`src/rtl/pixel_serializer.sv`:
```
// Double-buffered parallel-to-serial shifter; each bit is stretched over DIV clocks, LSB or MSB first.
// Optional sticky underrun flag is built when PIXEL_SERIALIZER_UNDERRUN_EN is defined.
module pixel_serializer #(
  parameter int WIDTH     = 8,
  parameter int DIV       = 1,
  parameter int MSB_FIRST = 0
) (
  input  logic             clk,
  input  logic             nReset,
  input  logic [WIDTH-1:0] inData,
  input  logic             inValid,
  output logic             inReady,
  input  logic             flush,
  input  logic             clrUnderrun,
  output logic             out,
  output logic             active,
  output logic             underrun
);

  localparam int TW = (DIV > 1) ? $clog2(DIV) : 1;
  localparam int CW = (WIDTH > 1) ? $clog2(WIDTH) : 1;

  typedef enum logic {IDLE = 1'b0, SHIFT = 1'b1} state_t;

  state_t           state_q, state_d;
  logic [WIDTH-1:0] hold_q, hold_d;
  logic [WIDTH-1:0] shift_q, shift_d;
  logic             hold_full_q, hold_full_d;
  logic [TW-1:0]    timer_q, timer_d;
  logic [CW-1:0]    cnt_q, cnt_d;
  logic             out_q, out_d;

  logic bit_end;
  logic word_end;
  logic accept;
  logic load;

  assign bit_end  = (timer_q == TW'(DIV - 1));
  assign word_end = (state_q == SHIFT) && bit_end && (cnt_q == CW'(WIDTH - 1));
  assign accept   = inValid && !hold_full_q;
  // A transfer needs a full hold register and an accept needs an empty one, so they never collide.
  assign load     = !flush && hold_full_q && ((state_q == IDLE) || word_end);

  always_ff @(posedge clk or negedge nReset) begin
    if (!nReset) begin
      state_q     <= IDLE;
      hold_q      <= '0;
      shift_q     <= '0;
      hold_full_q <= 1'b0;
      timer_q     <= '0;
      cnt_q       <= '0;
      out_q       <= 1'b0;
    end else begin
      state_q     <= state_d;
      hold_q      <= hold_d;
      shift_q     <= shift_d;
      hold_full_q <= hold_full_d;
      timer_q     <= timer_d;
      cnt_q       <= cnt_d;
      out_q       <= out_d;
    end
  end

  always_comb begin
    state_d = state_q;
    if (flush) begin
      state_d = IDLE;
    end else if (load) begin
      state_d = SHIFT;
    end else if (word_end) begin
      state_d = IDLE;
    end
  end

  always_comb begin
    hold_d      = hold_q;
    hold_full_d = hold_full_q;
    shift_d     = shift_q;
    timer_d     = timer_q;
    cnt_d       = cnt_q;
    if (flush) begin
      hold_full_d = 1'b0;
      shift_d     = '0;
      timer_d     = '0;
      cnt_d       = '0;
    end else begin
      if (accept) begin
        hold_d      = inData;
        hold_full_d = 1'b1;
      end
      if (load) begin
        shift_d     = hold_q;
        hold_full_d = 1'b0;
        timer_d     = '0;
        cnt_d       = '0;
      end else if (state_q == SHIFT) begin
        if (bit_end) begin
          timer_d = '0;
          cnt_d   = word_end ? '0 : cnt_q + CW'(1);
          shift_d = (MSB_FIRST != 0) ? (shift_q << 1) : (shift_q >> 1);
        end else begin
          timer_d = timer_q + TW'(1);
        end
      end
    end
    // The output flop always shows the head of the next shift value, so the first bit leaves with the load.
    out_d = (state_d == SHIFT) &&
            ((MSB_FIRST != 0) ? shift_d[WIDTH-1] : shift_d[0]);
  end

  assign inReady = !hold_full_q;
  assign active  = (state_q == SHIFT);
  assign out     = out_q;

`ifdef PIXEL_SERIALIZER_UNDERRUN_EN
  logic underrun_q, underrun_d;

  // Producer was still sending but missed the reload window of the finishing word.
  always_comb begin
    underrun_d = underrun_q;
    if (clrUnderrun) begin
      underrun_d = 1'b0;
    end else if (word_end && !hold_full_q && inValid) begin
      underrun_d = 1'b1;
    end
  end

  always_ff @(posedge clk or negedge nReset) begin
    if (!nReset) begin
      underrun_q <= 1'b0;
    end else begin
      underrun_q <= underrun_d;
    end
  end

  assign underrun = underrun_q;
`else
  logic unused_clr_underrun;
  assign unused_clr_underrun = clrUnderrun;
  assign underrun            = 1'b0;
`endif

endmodule

```
`config.mk`:
```
export PLATFORM = ihp-sg13g2
export DESIGN_NAME = pixel_serializer
export DESIGN_NICKNAME = d
export VERILOG_FILES = /design/src/rtl/pixel_serializer.sv
export SDC_FILE = /design/constraint.sdc
export NUM_CORES = 1
export LEC_CHECK = 0
export BUFFER_PORTS_ARGS = -buffer_cell sg13g2_buf_2
export CORE_AREA = 18 18 81 84
export DETAILED_ROUTE_END_ITERATION = 8
export DIE_AREA = 0 0 99 102
export GPL_ROUTABILITY_DRIVEN = 1
export PLACE_DENSITY = 0.69
export SLEW_MARGIN = 20
export SYNTH_ARGS = -nofsm -noshare
export SYNTH_HDL_FRONTEND = slang
export SYNTH_SLANG_ARGS = --single-unit
export TNS_END_PERCENT = 50
```
`constraint.sdc`:
```
create_clock -name clk -period 1.65 [get_ports clk]
set_input_delay 0.0825 -clock clk [delete_from_list [all_inputs] [get_ports clk]]
set_output_delay 0.0825 -clock clk [all_outputs]
set_load 0.05 [all_outputs]
```
==> key figures, run 1 <==
Run status
  – Status: finished clean

Synthesis
  – Post-synth top area cell: dfrbpq_1
  – Xor/xnor cell area share of the yosys netlist: 0.00858
  – Share of the synthesized area in the top cell type: 0.608
  – Synth Area per Inst: 20.4 sq um
  – Register area share after synthesis: 0.608
  – Synth unique cells: 23
  – Largest family of logic cells by synthesized area: simple AND/OR/NAND/NOR gates
  – Multiplexer share of the synthesized area: 0.0858
  – Area of the mapped netlist: 1690 sq um
  – Top cells by area, synth: dfrbpq_1 (61%), mux2_1 (8.6%), nand2_1 (6.4%)
  – Synth Instances: 83
  – Simple-Gate Fraction of Synth Area: 0.158
  – Compound-Gate Fraction of Synth Area: 0.0920
  – Yosys warnings: 1
  – Syn Nets: 96
  – Synth Register Bits: 21

Final layout
  – Commonest non-fill, non-tap cell in the layout: dfrbpq_1
  – Ant diodes: 0
  – Fill count: 235
  – Most frequent cells in the layout: dfrbpq_1 (21), buf_2 (19), nand2_1 (15), mux2_1 (8), a22oi_1 (8)
  – Final nets: 117
  – P&R area growth vs syn: 9.86%
  – Fraction of layout cells with a size suffix above 1: 0.238
  – Final instance area: 1860 sq um

STA
  – Setup TNS: 0 ns
  – Slew HR: 0.904
  – Final worst path period need: 0.939 ns
  – Maximum operating frequency: 1.06 GHz
  – Worst-Margin Slew: 0.240 ns
  – Max-fanout violation count: 0
  – Setup Viol. Count Final: 0
  – Setup repair after global routing missed its margin: false
  – Final hold slack: 0.0329 ns
  – Final period util: 0.569
  – Setup Skew: 0.00364 ns
  – Final hold vios: 0
  – Max-slew violations: 0
  – Final worst setup slack: 0.711 ns

Floorplanning
  – Tap cell instance count: 0
  – Die H: 102 um
  – Core Region: 4010 sq um
  – Starting Density: 0.422
  – Cell row count: 17
  – # IOs: 17
  – Die X: 99 um
  – Die area: 10100 sq um

Worst setup path
  – Required time of the worst setup path: 1.73 ns
  – CP Launch Type: flip-flop
  – Setup CP Type: reg -> reg
  – Reg-to-reg slack, setup: 0.71 ns
  – Worst path arrival time: 1.02 ns
  – CP Capture Type: flip-flop
  – Max Fanout on Critical Path: 7

Clock network
  – Skew-Pair Late Insertion Delay: 0.19 ns
  – Worst-path clk slew: 0.06 ns
  – Hold Buf Count CTS: 0
  – Clock Path Buffers: 2
  – Total CTS buffers: 5
  – H-tree depth: 2
  – Post-CTS Setup Inserts: 0
  – Post-CTS sizing: 0
  – CTS tree: built
  – Clk sinks: 21
  – Root Buffer: buf_2

Pwr
  – Power, Total: 1.02 mW
  – Peak supply drop: 3.12 mV
  – Leakage: 143 nW
  – PwrDens: 551 nW/um^2

Routing
  – Routed Wire Length: 2.34 mm
  – Routed wire per std cell: 22.3 um
  – DRT iter0 DRCs: 47
  – Router iterations before antenna repair: 4
  – Via Count: 617
  – Vias per std cell: 5.88
  – ANT nets after route: 0
  – Post-detailed-route DRC marker count: 0

Flow run
  – Max-cap viol count: 0

GRT
  – Largest net degree at the start of global routing: 9
  – First-pass GRT wire length: 3.80 mm
  – GRT Resource Usage Total: 0.0356
  – Total grt overflow: 0
  – Initial antenna violation count: 0
  – Number of global-route vias before repair: 646

Placed design
  – Pre-CTS setup slack: 0.727 ns
  – Post-DP HPWL: 1.77 mm
  – Placed inst area: 1800 sq um
  – Gpl congestion: 0.461
  – PortBufs: 14

Hold path
  – HP Class: in -> reg
[through the flow]
stage | util | std cells
global placement | 0.448 | 97
finish | 0.464 | 105
floorplan | - | 83
CTS | 0.464 | 105
global route | 0.464 | 105
detailed placement | 0.448 | 97
[cells in the mapped netlist]
| cell | n |
|---|---|
| dfrbpq_1 | 21 |
| nand2_1 | 15 |
| a22oi_1 | 8 |
| mux2_1 | 8 |
| a21oi_1 | 5 |
| buf_4 | 3 |
| nor2_1 | 3 |
| and2_1 | 2 |
| nand2_2 | 2 |
| nand3_1 | 2 |
| nor2b_1 | 2 |
| a21oi_2 | 1 |
| buf_1 | 1 |
| inv_1 | 1 |
| inv_8 | 1 |
| nand2b_1 | 1 |
| nand3b_1 | 1 |
| nand4_1 | 1 |
| nor2_2 | 1 |
| nor3_2 | 1 |
| o21ai_1 | 1 |
| tielo | 1 |
| xnor2_1 | 1 |
[logic make-up after synthesis]
| logic type | Yosys count |
|---|---|
| AO/OA/AOI/OAI | 15 |
| flip-flops | 21 |
| XOR/XNOR | 1 |
| buffers and inverters | 6 |
| multiplexers | 8 |
| other | 1 |
| AND/OR/NAND/NOR | 31 |
[per-layer routing]
metal   GRT usage  up-vias  wire, um
Metal2     0.0879      275      1250
Metal3     0.0572        0      1090
Metal5          0        -         0
Metal1          -      342         -
Metal4          0        0         0
[sequential cells by signal (all words and copies together), names as in the netlist]
| register | cells |
|---|---|
| active | 1 |
| cnt_q | 3 |
| hold_full_q | 1 |
| hold_q | 8 |
| out | 1 |
| shift_q | 7 |
[area by class of cell]
cell class | instances | area, sq um | share of cell area
multi-input combinational | 55 | 582 | 0.313
clock inverter | 3 | 16.3 | 0.00878
clock buffer | 5 | 45.4 | 0.0244
timing repair buffer | 18 | 156 | 0.0839
inverter | 2 | 23.6 | 0.0127
sequential | 21 | 1030 | 0.553
tie | 1 | 7.26 | 0.00390
[critical path: stages, from the launching register on]
cell,delay [ns]
dfrbpq_1,0.33
nand4_1,0.18
and2_1,0.15
a22oi_1,0.11
nand2_1,0.06
[power breakdown]
group,switching (mW),internal [mW]
clock network,0.105,0.0659
registers,0.0212,0.749
logic,0.0420,0.0408
total,0.169,0.855
[worst paths after layout]
check | startpoint | endpoint | cells after the start
hold reg to reg | hold_q[5] | shift_q[5] | 2
max in group asynchronous | nReset | shift_q[6] | 2
setup / recovery | hold_full_q | shift_q[4] | 4
min in group asynchronous | nReset | shift_q[7] | 1
setup reg to reg | hold_full_q | shift_q[4] | 4
hold / removal | flush | out | 2
Note: power is estimated with default switching activity, not from simulation.
==> inputs of run 2 (changes only) <==
==> constraint.sdc (replaced) <==
create_clock -name clk -period 0.94 [get_ports clk]
set_input_delay 0.047 -clock clk [delete_from_list [all_inputs] [get_ports clk]]
set_output_delay 0.047 -clock clk [all_outputs]
set_load 0.05 [all_outputs]
==> run 2 against run 1 <==
Compared with the run above: register-to-register slack lost 0.64 ns; clock skew is essentially flat; final cell count grew 0.95%; final area grew 0.59%; routed wire length grew 6.1%; clock-buffer cell count is the same; non-clock buffer count grew 1; sequential share of layout area shrank 0.22 points; first-iteration DRC count shrank 34%; setup slack lost 0.64 ns; critical path type unchanged; highest routed layer is now Metal4; critical path depth is the same.
==> key figures, run 2 (synthesis gave the netlist of run 1 again) <==
Worst setup path
  – Required time of the worst setup path: 1.02 ns (-0.71 ns)
  – Setup CP Type: reg -> reg
  – CP Launch Type: flip-flop
  – Reg-to-reg slack, setup: 0.07 ns (-0.64 ns)
  – Max Fanout on Critical Path: 7 (unchanged)
  – Worst path arrival time: 0.95 ns (-0.07 ns)
  – CP Capture Type: flip-flop

Pwr
  – PwrDens: 967 nW/um^2 (+76%)
  – Peak supply drop: 4.71 mV (+51%)
  – Leakage: 140 nW (-2.3%)
  – Power, Total: 1.81 mW (+77%)

GRT
  – Total grt overflow: 0 (unchanged)
  – First-pass GRT wire length: 4.18 mm (+10%)
  – Largest net degree at the start of global routing: 9 (unchanged)
  – GRT Resource Usage Total: 0.0389 (+0.00334)
  – Number of global-route vias before repair: 700 (+8.4%)
  – Initial antenna violation count: 0 (unchanged)

STA
  – Maximum operating frequency: 1.15 GHz (+8.1%)
  – Setup TNS: 0 ns (unchanged)
  – Setup Skew: 0.00395 ns (+0.000307 ns)
  – Final period util: 0.925 (+0.355)
  – Slew HR: 0.908 (+0.00350)
  – Max-slew violations: 0 (unchanged)
  – Worst-Margin Slew: 0.232 ns (-0.00877 ns)
  – Max-fanout violation count: 0 (unchanged)
  – Final worst path period need: 0.869 ns (-0.0701 ns)
  – Final hold vios: 0 (unchanged)
  – Setup repair after global routing missed its margin: false
  – Setup Viol. Count Final: 0 (unchanged)

Final layout
  – Fraction of layout cells with a size suffix above 1: 0.255 (+0.0166)
  – Final nets: 118 (+0.85%)
  – Biggest regs: hold_q (8), shift_q (7), cnt_q (3)
  – P&R area growth vs syn: 10.5%
  – Ant diodes: 0 (unchanged)
  – Most frequent cells in the layout: dfrbpq_1 (20), buf_2 (20), nand2_1 (15), mux2_1 (8), a22oi_1 (8)
  – Max FFs per register: 8 (unchanged)
  – Largest register by flop count: hold_q

Routing
  – Router iterations before antenna repair: 4 (unchanged)
  – Via Count: 622 (+0.81%)
  – Routed wire per std cell: 23.4 um (+5.1%)
  – ANT nets after route: 0 (unchanged)
  – DRT iter0 DRCs: 31 (-34%)
  – Routed Wire Length: 2.48 mm (+6.1%)
  – Post-detailed-route DRC marker count: 0 (unchanged)
  – Vias per std cell: 5.87 (-0.14%)

Clock network
  – Skew-Pair Late Insertion Delay: 0.19 ns (about the same)
  – H-tree depth: 2 (unchanged)
  – CTS tree: built
  – Hold Buf Count CTS: 0 (unchanged)
  – Root Buffer: buf_2
  – Total CTS buffers: 5 (unchanged)
  – Clk sinks: 21 (unchanged)
  – Clock Path Buffers: 2 (unchanged)
  – Worst-path clk slew: 0.07 ns (about the same)
  – Post-CTS Setup Inserts: 0 (unchanged)

Placed design
  – Post-DP HPWL: 1.93 mm (+8.5%)
  – PortBufs: 14 (unchanged)
  – Gpl congestion: 0.460 (about the same)

Floorplanning
  – Cell row count: 17 (unchanged)
  – # IOs: 17 (unchanged)
  – Die H: 102 um (unchanged)
  – Tap cell instance count: 0 (unchanged)
  – Die area: 10100 sq um (unchanged)
  – Starting Density: 0.422 (unchanged)
  – Die X: 99 um (unchanged)
  – Core Region: 4010 sq um (unchanged)

Flow run
  – Max-cap viol count: 0 (unchanged)

Run status
  – Status: finished clean

Hold path
  – HP Class: in -> reg
[run 2: cell count changes in the layout (fill, tap and decap cells not counted), sizes merged]
cell  before  now
buf       23   24
[run 2: path summary, 6_finish.rpt]
| check | cells past startpoint | endpoint | startpoint |
|---|---|---|---|
| max | 4 | shift_q[7] | cnt_q[0] |
| min | 3 | hold_full_q | inValid |
| max reg2reg | 4 | shift_q[7] | cnt_q[0] |
| min reg2reg | 2 | shift_q[5] | hold_q[5] |
| max in group asynchronous | 2 | out | nReset |
| min in group asynchronous | 1 | hold_q[2] | nReset |
[run 2: power by group]
group	internal (mW)	switching, mW
Sequential	1.31	0.0378
Clock	0.116	0.191
Combinational	0.0728	0.0774
[run 2: timing repair]
action,CTS,global route
resized for setup,0,1
endpoints found under the hold margin,0,0
setup endpoints to repair,0,12
[run 2: final cells by class]
class                           count  area [sq um]
Clock buffer                        5          45.4
Clock inverter                      3          16.3
Fill cell                         249          2140
Inverter                            2          23.6
Multi-Input combinational cell     55           582
Sequential cell                    21          1030
Tie cell                            1          7.26
Timing Repair Buffer               19           165
[run 2: through the flow]
step / util / cells / hold slack (ns) / setup WS [ns] / instance area (sq um)
after floorplan: - / 83 / 0.144 / 0.0653 / 1690
after global placement: 0.451 / 98 / 0.236 / 0.0834 / 1810
after detailed placement: 0.451 / 98 / 0.237 / 0.0395 / 1810
after CTS: 0.466 / 106 / 0.0336 / 0.0225 / 1870
after global routing: 0.467 / 106 / 0.0153 / 0.00810 / 1870
final: 0.467 / 106 / 0.0358 / 0.0707 / 1870
[run 2: per-layer routing]
layer	part of all wire	global-route usage	wire length [um]	up-vias
Metal5	0	0	0	-
Metal4	0.0024	0	6	0
Metal3	0.43	0.0580	1050	2
Metal2	0.57	0.102	1420	276
Metal1	-	-	-	344
[run 2: worst max-delay path, stage by stage (launching register included)]
cell and delay, ns:
dfrbpq_1 0.25, nand3_1 0.19, a21oi_2 0.18, a22oi_1 0.10, inv_1 0.04
==> inputs of run 3 (changes only) <==
--- a/config.mk
+++ b/config.mk
@@ -5,12 +5,13 @@
 export SDC_FILE = /design/constraint.sdc
 export NUM_CORES = 1
 export LEC_CHECK = 0
+export ABC_AREA = 1
 export BUFFER_PORTS_ARGS = -buffer_cell sg13g2_buf_2
-export CORE_AREA = 18 18 81 84
+export CORE_UTILIZATION = 45
 export DETAILED_ROUTE_END_ITERATION = 8
-export DIE_AREA = 0 0 99 102
 export GPL_ROUTABILITY_DRIVEN = 1
-export PLACE_DENSITY = 0.69
+export PLACE_DENSITY = 0.71
+export SKIP_CTS_REPAIR_TIMING = 1
 export SLEW_MARGIN = 20
 export SYNTH_ARGS = -nofsm -noshare
 export SYNTH_HDL_FRONTEND = slang
==> run 3 against run 2 <==
Compared with the run above: sequential share of layout area shrank 2.2 points; setup slack gained 0.051 ns; total power rose by 14%; core utilization increased by 7.4 points; clock-buffer cell count stayed put; synthesized area up 4.8%; first-iteration DRC count down 3.2%; clock skew grew 0.0027 ns; non-clock buffer count up 8; global-route usage grew 0.76 points; sequential power up 10%.
==> key figures, run 3 <==
Pwr
  – Power, Total: 2.05 mW (+14%)
  – Comb pwr share: 0.125 (+0.042)
  – Clk pwr share: 0.150 (-0.020)
  – Switching portion of total power: 0.190 (+0.0211)
  – Leakage: 115 nW (-18%)
  – Flop pwr share: 0.725 (-0.022)
  – Peak supply drop: 4.50 mV (-4.5%)
  – Internal cell power: 1.66 mW (+11%)
  – NetSw: 0.391 mW (+28%)
  – PwrDens: 1010 nW/um^2 (+4.1%)

Placed design
  – Post-DP HPWL: 2.04 mm (+6.0%)
  – Pre-CTS setup slack: 0.0912 ns (+0.0518 ns)
  – Gpl congestion: 0.471 (+2.2%)
  – Placed inst area: 1960 sq um (+8.2%)
  – PortBufs: 14 (unchanged)

Synthesis
  – Top cells by area, synth: dfrbpq_1 (61%), mux2_1 (7.2%), nand2_1 (5.7%)
  – Register area share after synthesis: 0.607 (about the same)
  – Synth Instances: 96 (+16%)
  – Synth Area per Inst: 18.5 sq um (-9.4%)
  – Most frequent cell after synthesis: dfrbpq_1
  – Area of the mapped netlist: 1770 sq um (+4.8%)
  – Synth cell count leaders: dfrbpq_1 (22), nand2_1 (14), inv_1 (11), nand3_1 (11), a21oi_1 (10)
  – Share of the synthesized area in the top cell type: 0.607 (about the same)
  – Synth Register Bits: 22 (+4.8%)
  – Most used DFF post-synth: dfrbpq_1
  – Yosys warnings: 1 (unchanged)
  – Post-synth top area cell: dfrbpq_1
  – Syn Nets: 109 (+14%)
  – Synth unique cells: 17 (-26%)

Clock network
  – Worst-path clk slew: 0.07 ns (about the same)
  – Root Buffer: buf_2
  – Clock Path Buffers: 2 (unchanged)
  – Clk sinks: 22 (+4.8%)
  – Skew-Pair Late Insertion Delay: 0.20 ns (about the same)
  – H-tree depth: 2 (unchanged)
  – CTS tree: built
  – Total CTS buffers: 5 (unchanged)

Worst setup path
  – Required time of the worst setup path: 1.02 ns (about the same)
  – RR Endpoint: out
  – Worst reg2reg startpoint: cnt_q[2]
  – CP Capture Type: flip-flop
  – Reg-to-reg slack, setup: 0.12 ns (+0.05 ns)
  – R2r worst-path depth: 6 (+2)
  – Worst path arrival time: 0.90 ns (-0.05 ns)
  – Max Fanout on Critical Path: 7 (unchanged)
  – Setup CP Type: reg -> reg
  – CP Launch Type: flip-flop

STA
  – Max-fanout violation count: 0 (unchanged)
  – Max-slew violations: 0 (unchanged)
  – Final period util: 0.870 (-0.0547)
  – Setup Skew: 0.00669 ns (+0.00274 ns)
  – Final hold slack: 0.0177 ns (-0.0181 ns)
  – Worst-Margin Slew: 0.223 ns (-0.00806 ns)
  – Setup Viol. Count Final: 0 (unchanged)
  – Final hold vios: 0 (unchanged)
  – Maximum operating frequency: 1.22 GHz (+6.3%)
  – Slew HR: 0.911 (+0.00322)
  – Setup TNS: 0 ns (unchanged)
  – Setup repair after global routing missed its margin: false
  – Final worst path period need: 0.818 ns (-0.0515 ns)
  – Final worst setup slack: 0.122 ns (+0.0515 ns)

Final layout
  – Ant diodes: 0 (unchanged)
  – Most frequent cells in the layout: buf_2 (21), dfrbpq_1 (21), nand2_1 (13), inv_1 (12)
  – Fraction of layout cells with a size suffix above 1: 0.211 (-0.0438)
  – P&R area growth vs syn: 15.0%
  – Final instance area: 2040 sq um (+9.1%)
  – Final nets: 141 (+19%)
  – Biggest regs: hold_q (8), shift_q (8), cnt_q (3)

GRT
  – Number of global-route vias before repair: 783 (+12%)
  – GRT Resource Usage Total: 0.0465 (+0.00763)
  – Initial antenna violation count: 0 (unchanged)
  – First-pass GRT wire length: 4.72 mm (+13%)
  – Largest net degree at the start of global routing: 9 (unchanged)
  – Total grt overflow: 0 (unchanged)

Hold path
  – Hold EP: hold_full_q
  – Hold Path Stages: 3 (unchanged)
  – HP Class: in -> reg
  – Hold Startpoint: inValid

Routing
  – Router iterations before antenna repair: 4 (unchanged)
  – Routed wire per std cell: 21.5 um (-8.1%)
  – Via Count: 734 (+18%)
  – Post-detailed-route DRC marker count: 0 (unchanged)
  – Vias per std cell: 5.73 (-2.3%)
  – Routed Wire Length: 2.75 mm (+11%)
  – DRT iter0 DRCs: 30 (-3.2%)
  – ANT nets after route: 0 (unchanged)

Floorplanning
  – Core Region: 3770 sq um (-5.9%)
  – # IOs: 17 (unchanged)
  – Die area: 9560 sq um (-5.3%)
  – Starting Density: 0.470 (+0.0480)
  – Cell row count: 16 (-1)
  – Tap cell instance count: 0 (unchanged)
  – Die H: 97.8 um (-4.1%)
  – Die X: 97.8 um (-1.2%)

Run status
  – Status: finished clean

Flow run
  – Max-cap viol count: 0 (unchanged)
-- run 3: cell types whose count changed in the layout (fill, tap and decap cells not counted), moves of 2 or more --
cell     change
nand2_1      -2
and2_1       -2
nor2b_1      -2
buf_1        +7
and3_1       +5
nand3_1      +9
a22oi_1      -8
o21ai_1      +2
a21oi_1      +5
inv_1        +8
-- run 3: worst max path at each step --
stage,from,to,cells after the start
finish,cnt_q[2],out,6
detailed placement,cnt_q[2],out,6
floorplan,hold_full_q,out,6
CTS,cnt_q[2],out,6
global route,hold_full_q,out,6
global placement,cnt_q[2],out,6
-- run 3: cells by family (layout without fill, tap and decap cells) --
| family | Yosys count | after routing | share of synthesized area |
|---|---|---|---|
| multiplexers | 7 | 7 | 0.0716 |
| AO/OA/AOI/OAI | 13 | 13 | 0.0665 |
| AND/OR/NAND/NOR | 39 | 39 | 0.196 |
| buffers and inverters | 13 | 45 | 0.0460 |
| other | 1 | 1 | 0.00409 |
| flip-flops | 22 | 22 | 0.607 |
| XOR/XNOR | 1 | 1 | 0.00818 |
-- run 3: critical path, cell delays in order (launching register included) --
cell and delay, ns:
dfrbpq_1 0.22, nand3_1 0.12, nand2_1 0.07, nand2_2 0.06
inv_2 0.07, nand2_1 0.08, a21oi_1 0.08
-- run 3: metrics by stage --
step                cells   util
floorplan              96      -
global placement      118  0.518
detailed placement    118  0.518
CTS                   125  0.533
global route          128  0.541
finish                128  0.541
-- run 3: cell type report --
cell class,instances,area (sq um)
clock buffers,5,45.4
clock inverters,2,10.9
fillers,228,1730
inverters,11,61.7
multi-input cells,60,611
flip-flops and latches,22,1080
tie cells,1,7.26
repair buffers,27,225
-- run 3: power by group through the flow --
stage	clock network, mW	registers, mW	logic (mW)
CTS	0.317	1.49	0.246
finish	0.308	1.49	0.257
global placement	0	1.51	0.241
global route	0.361	1.50	0.291
detailed placement	0	1.51	0.245
floorplan	0	1.51	0.156
-- run 3: layer usage --
layer   routed length, um  track usage
Metal4                 13            0
Metal5                  0            0
Metal3               1220       0.0762
Metal2               1520        0.115
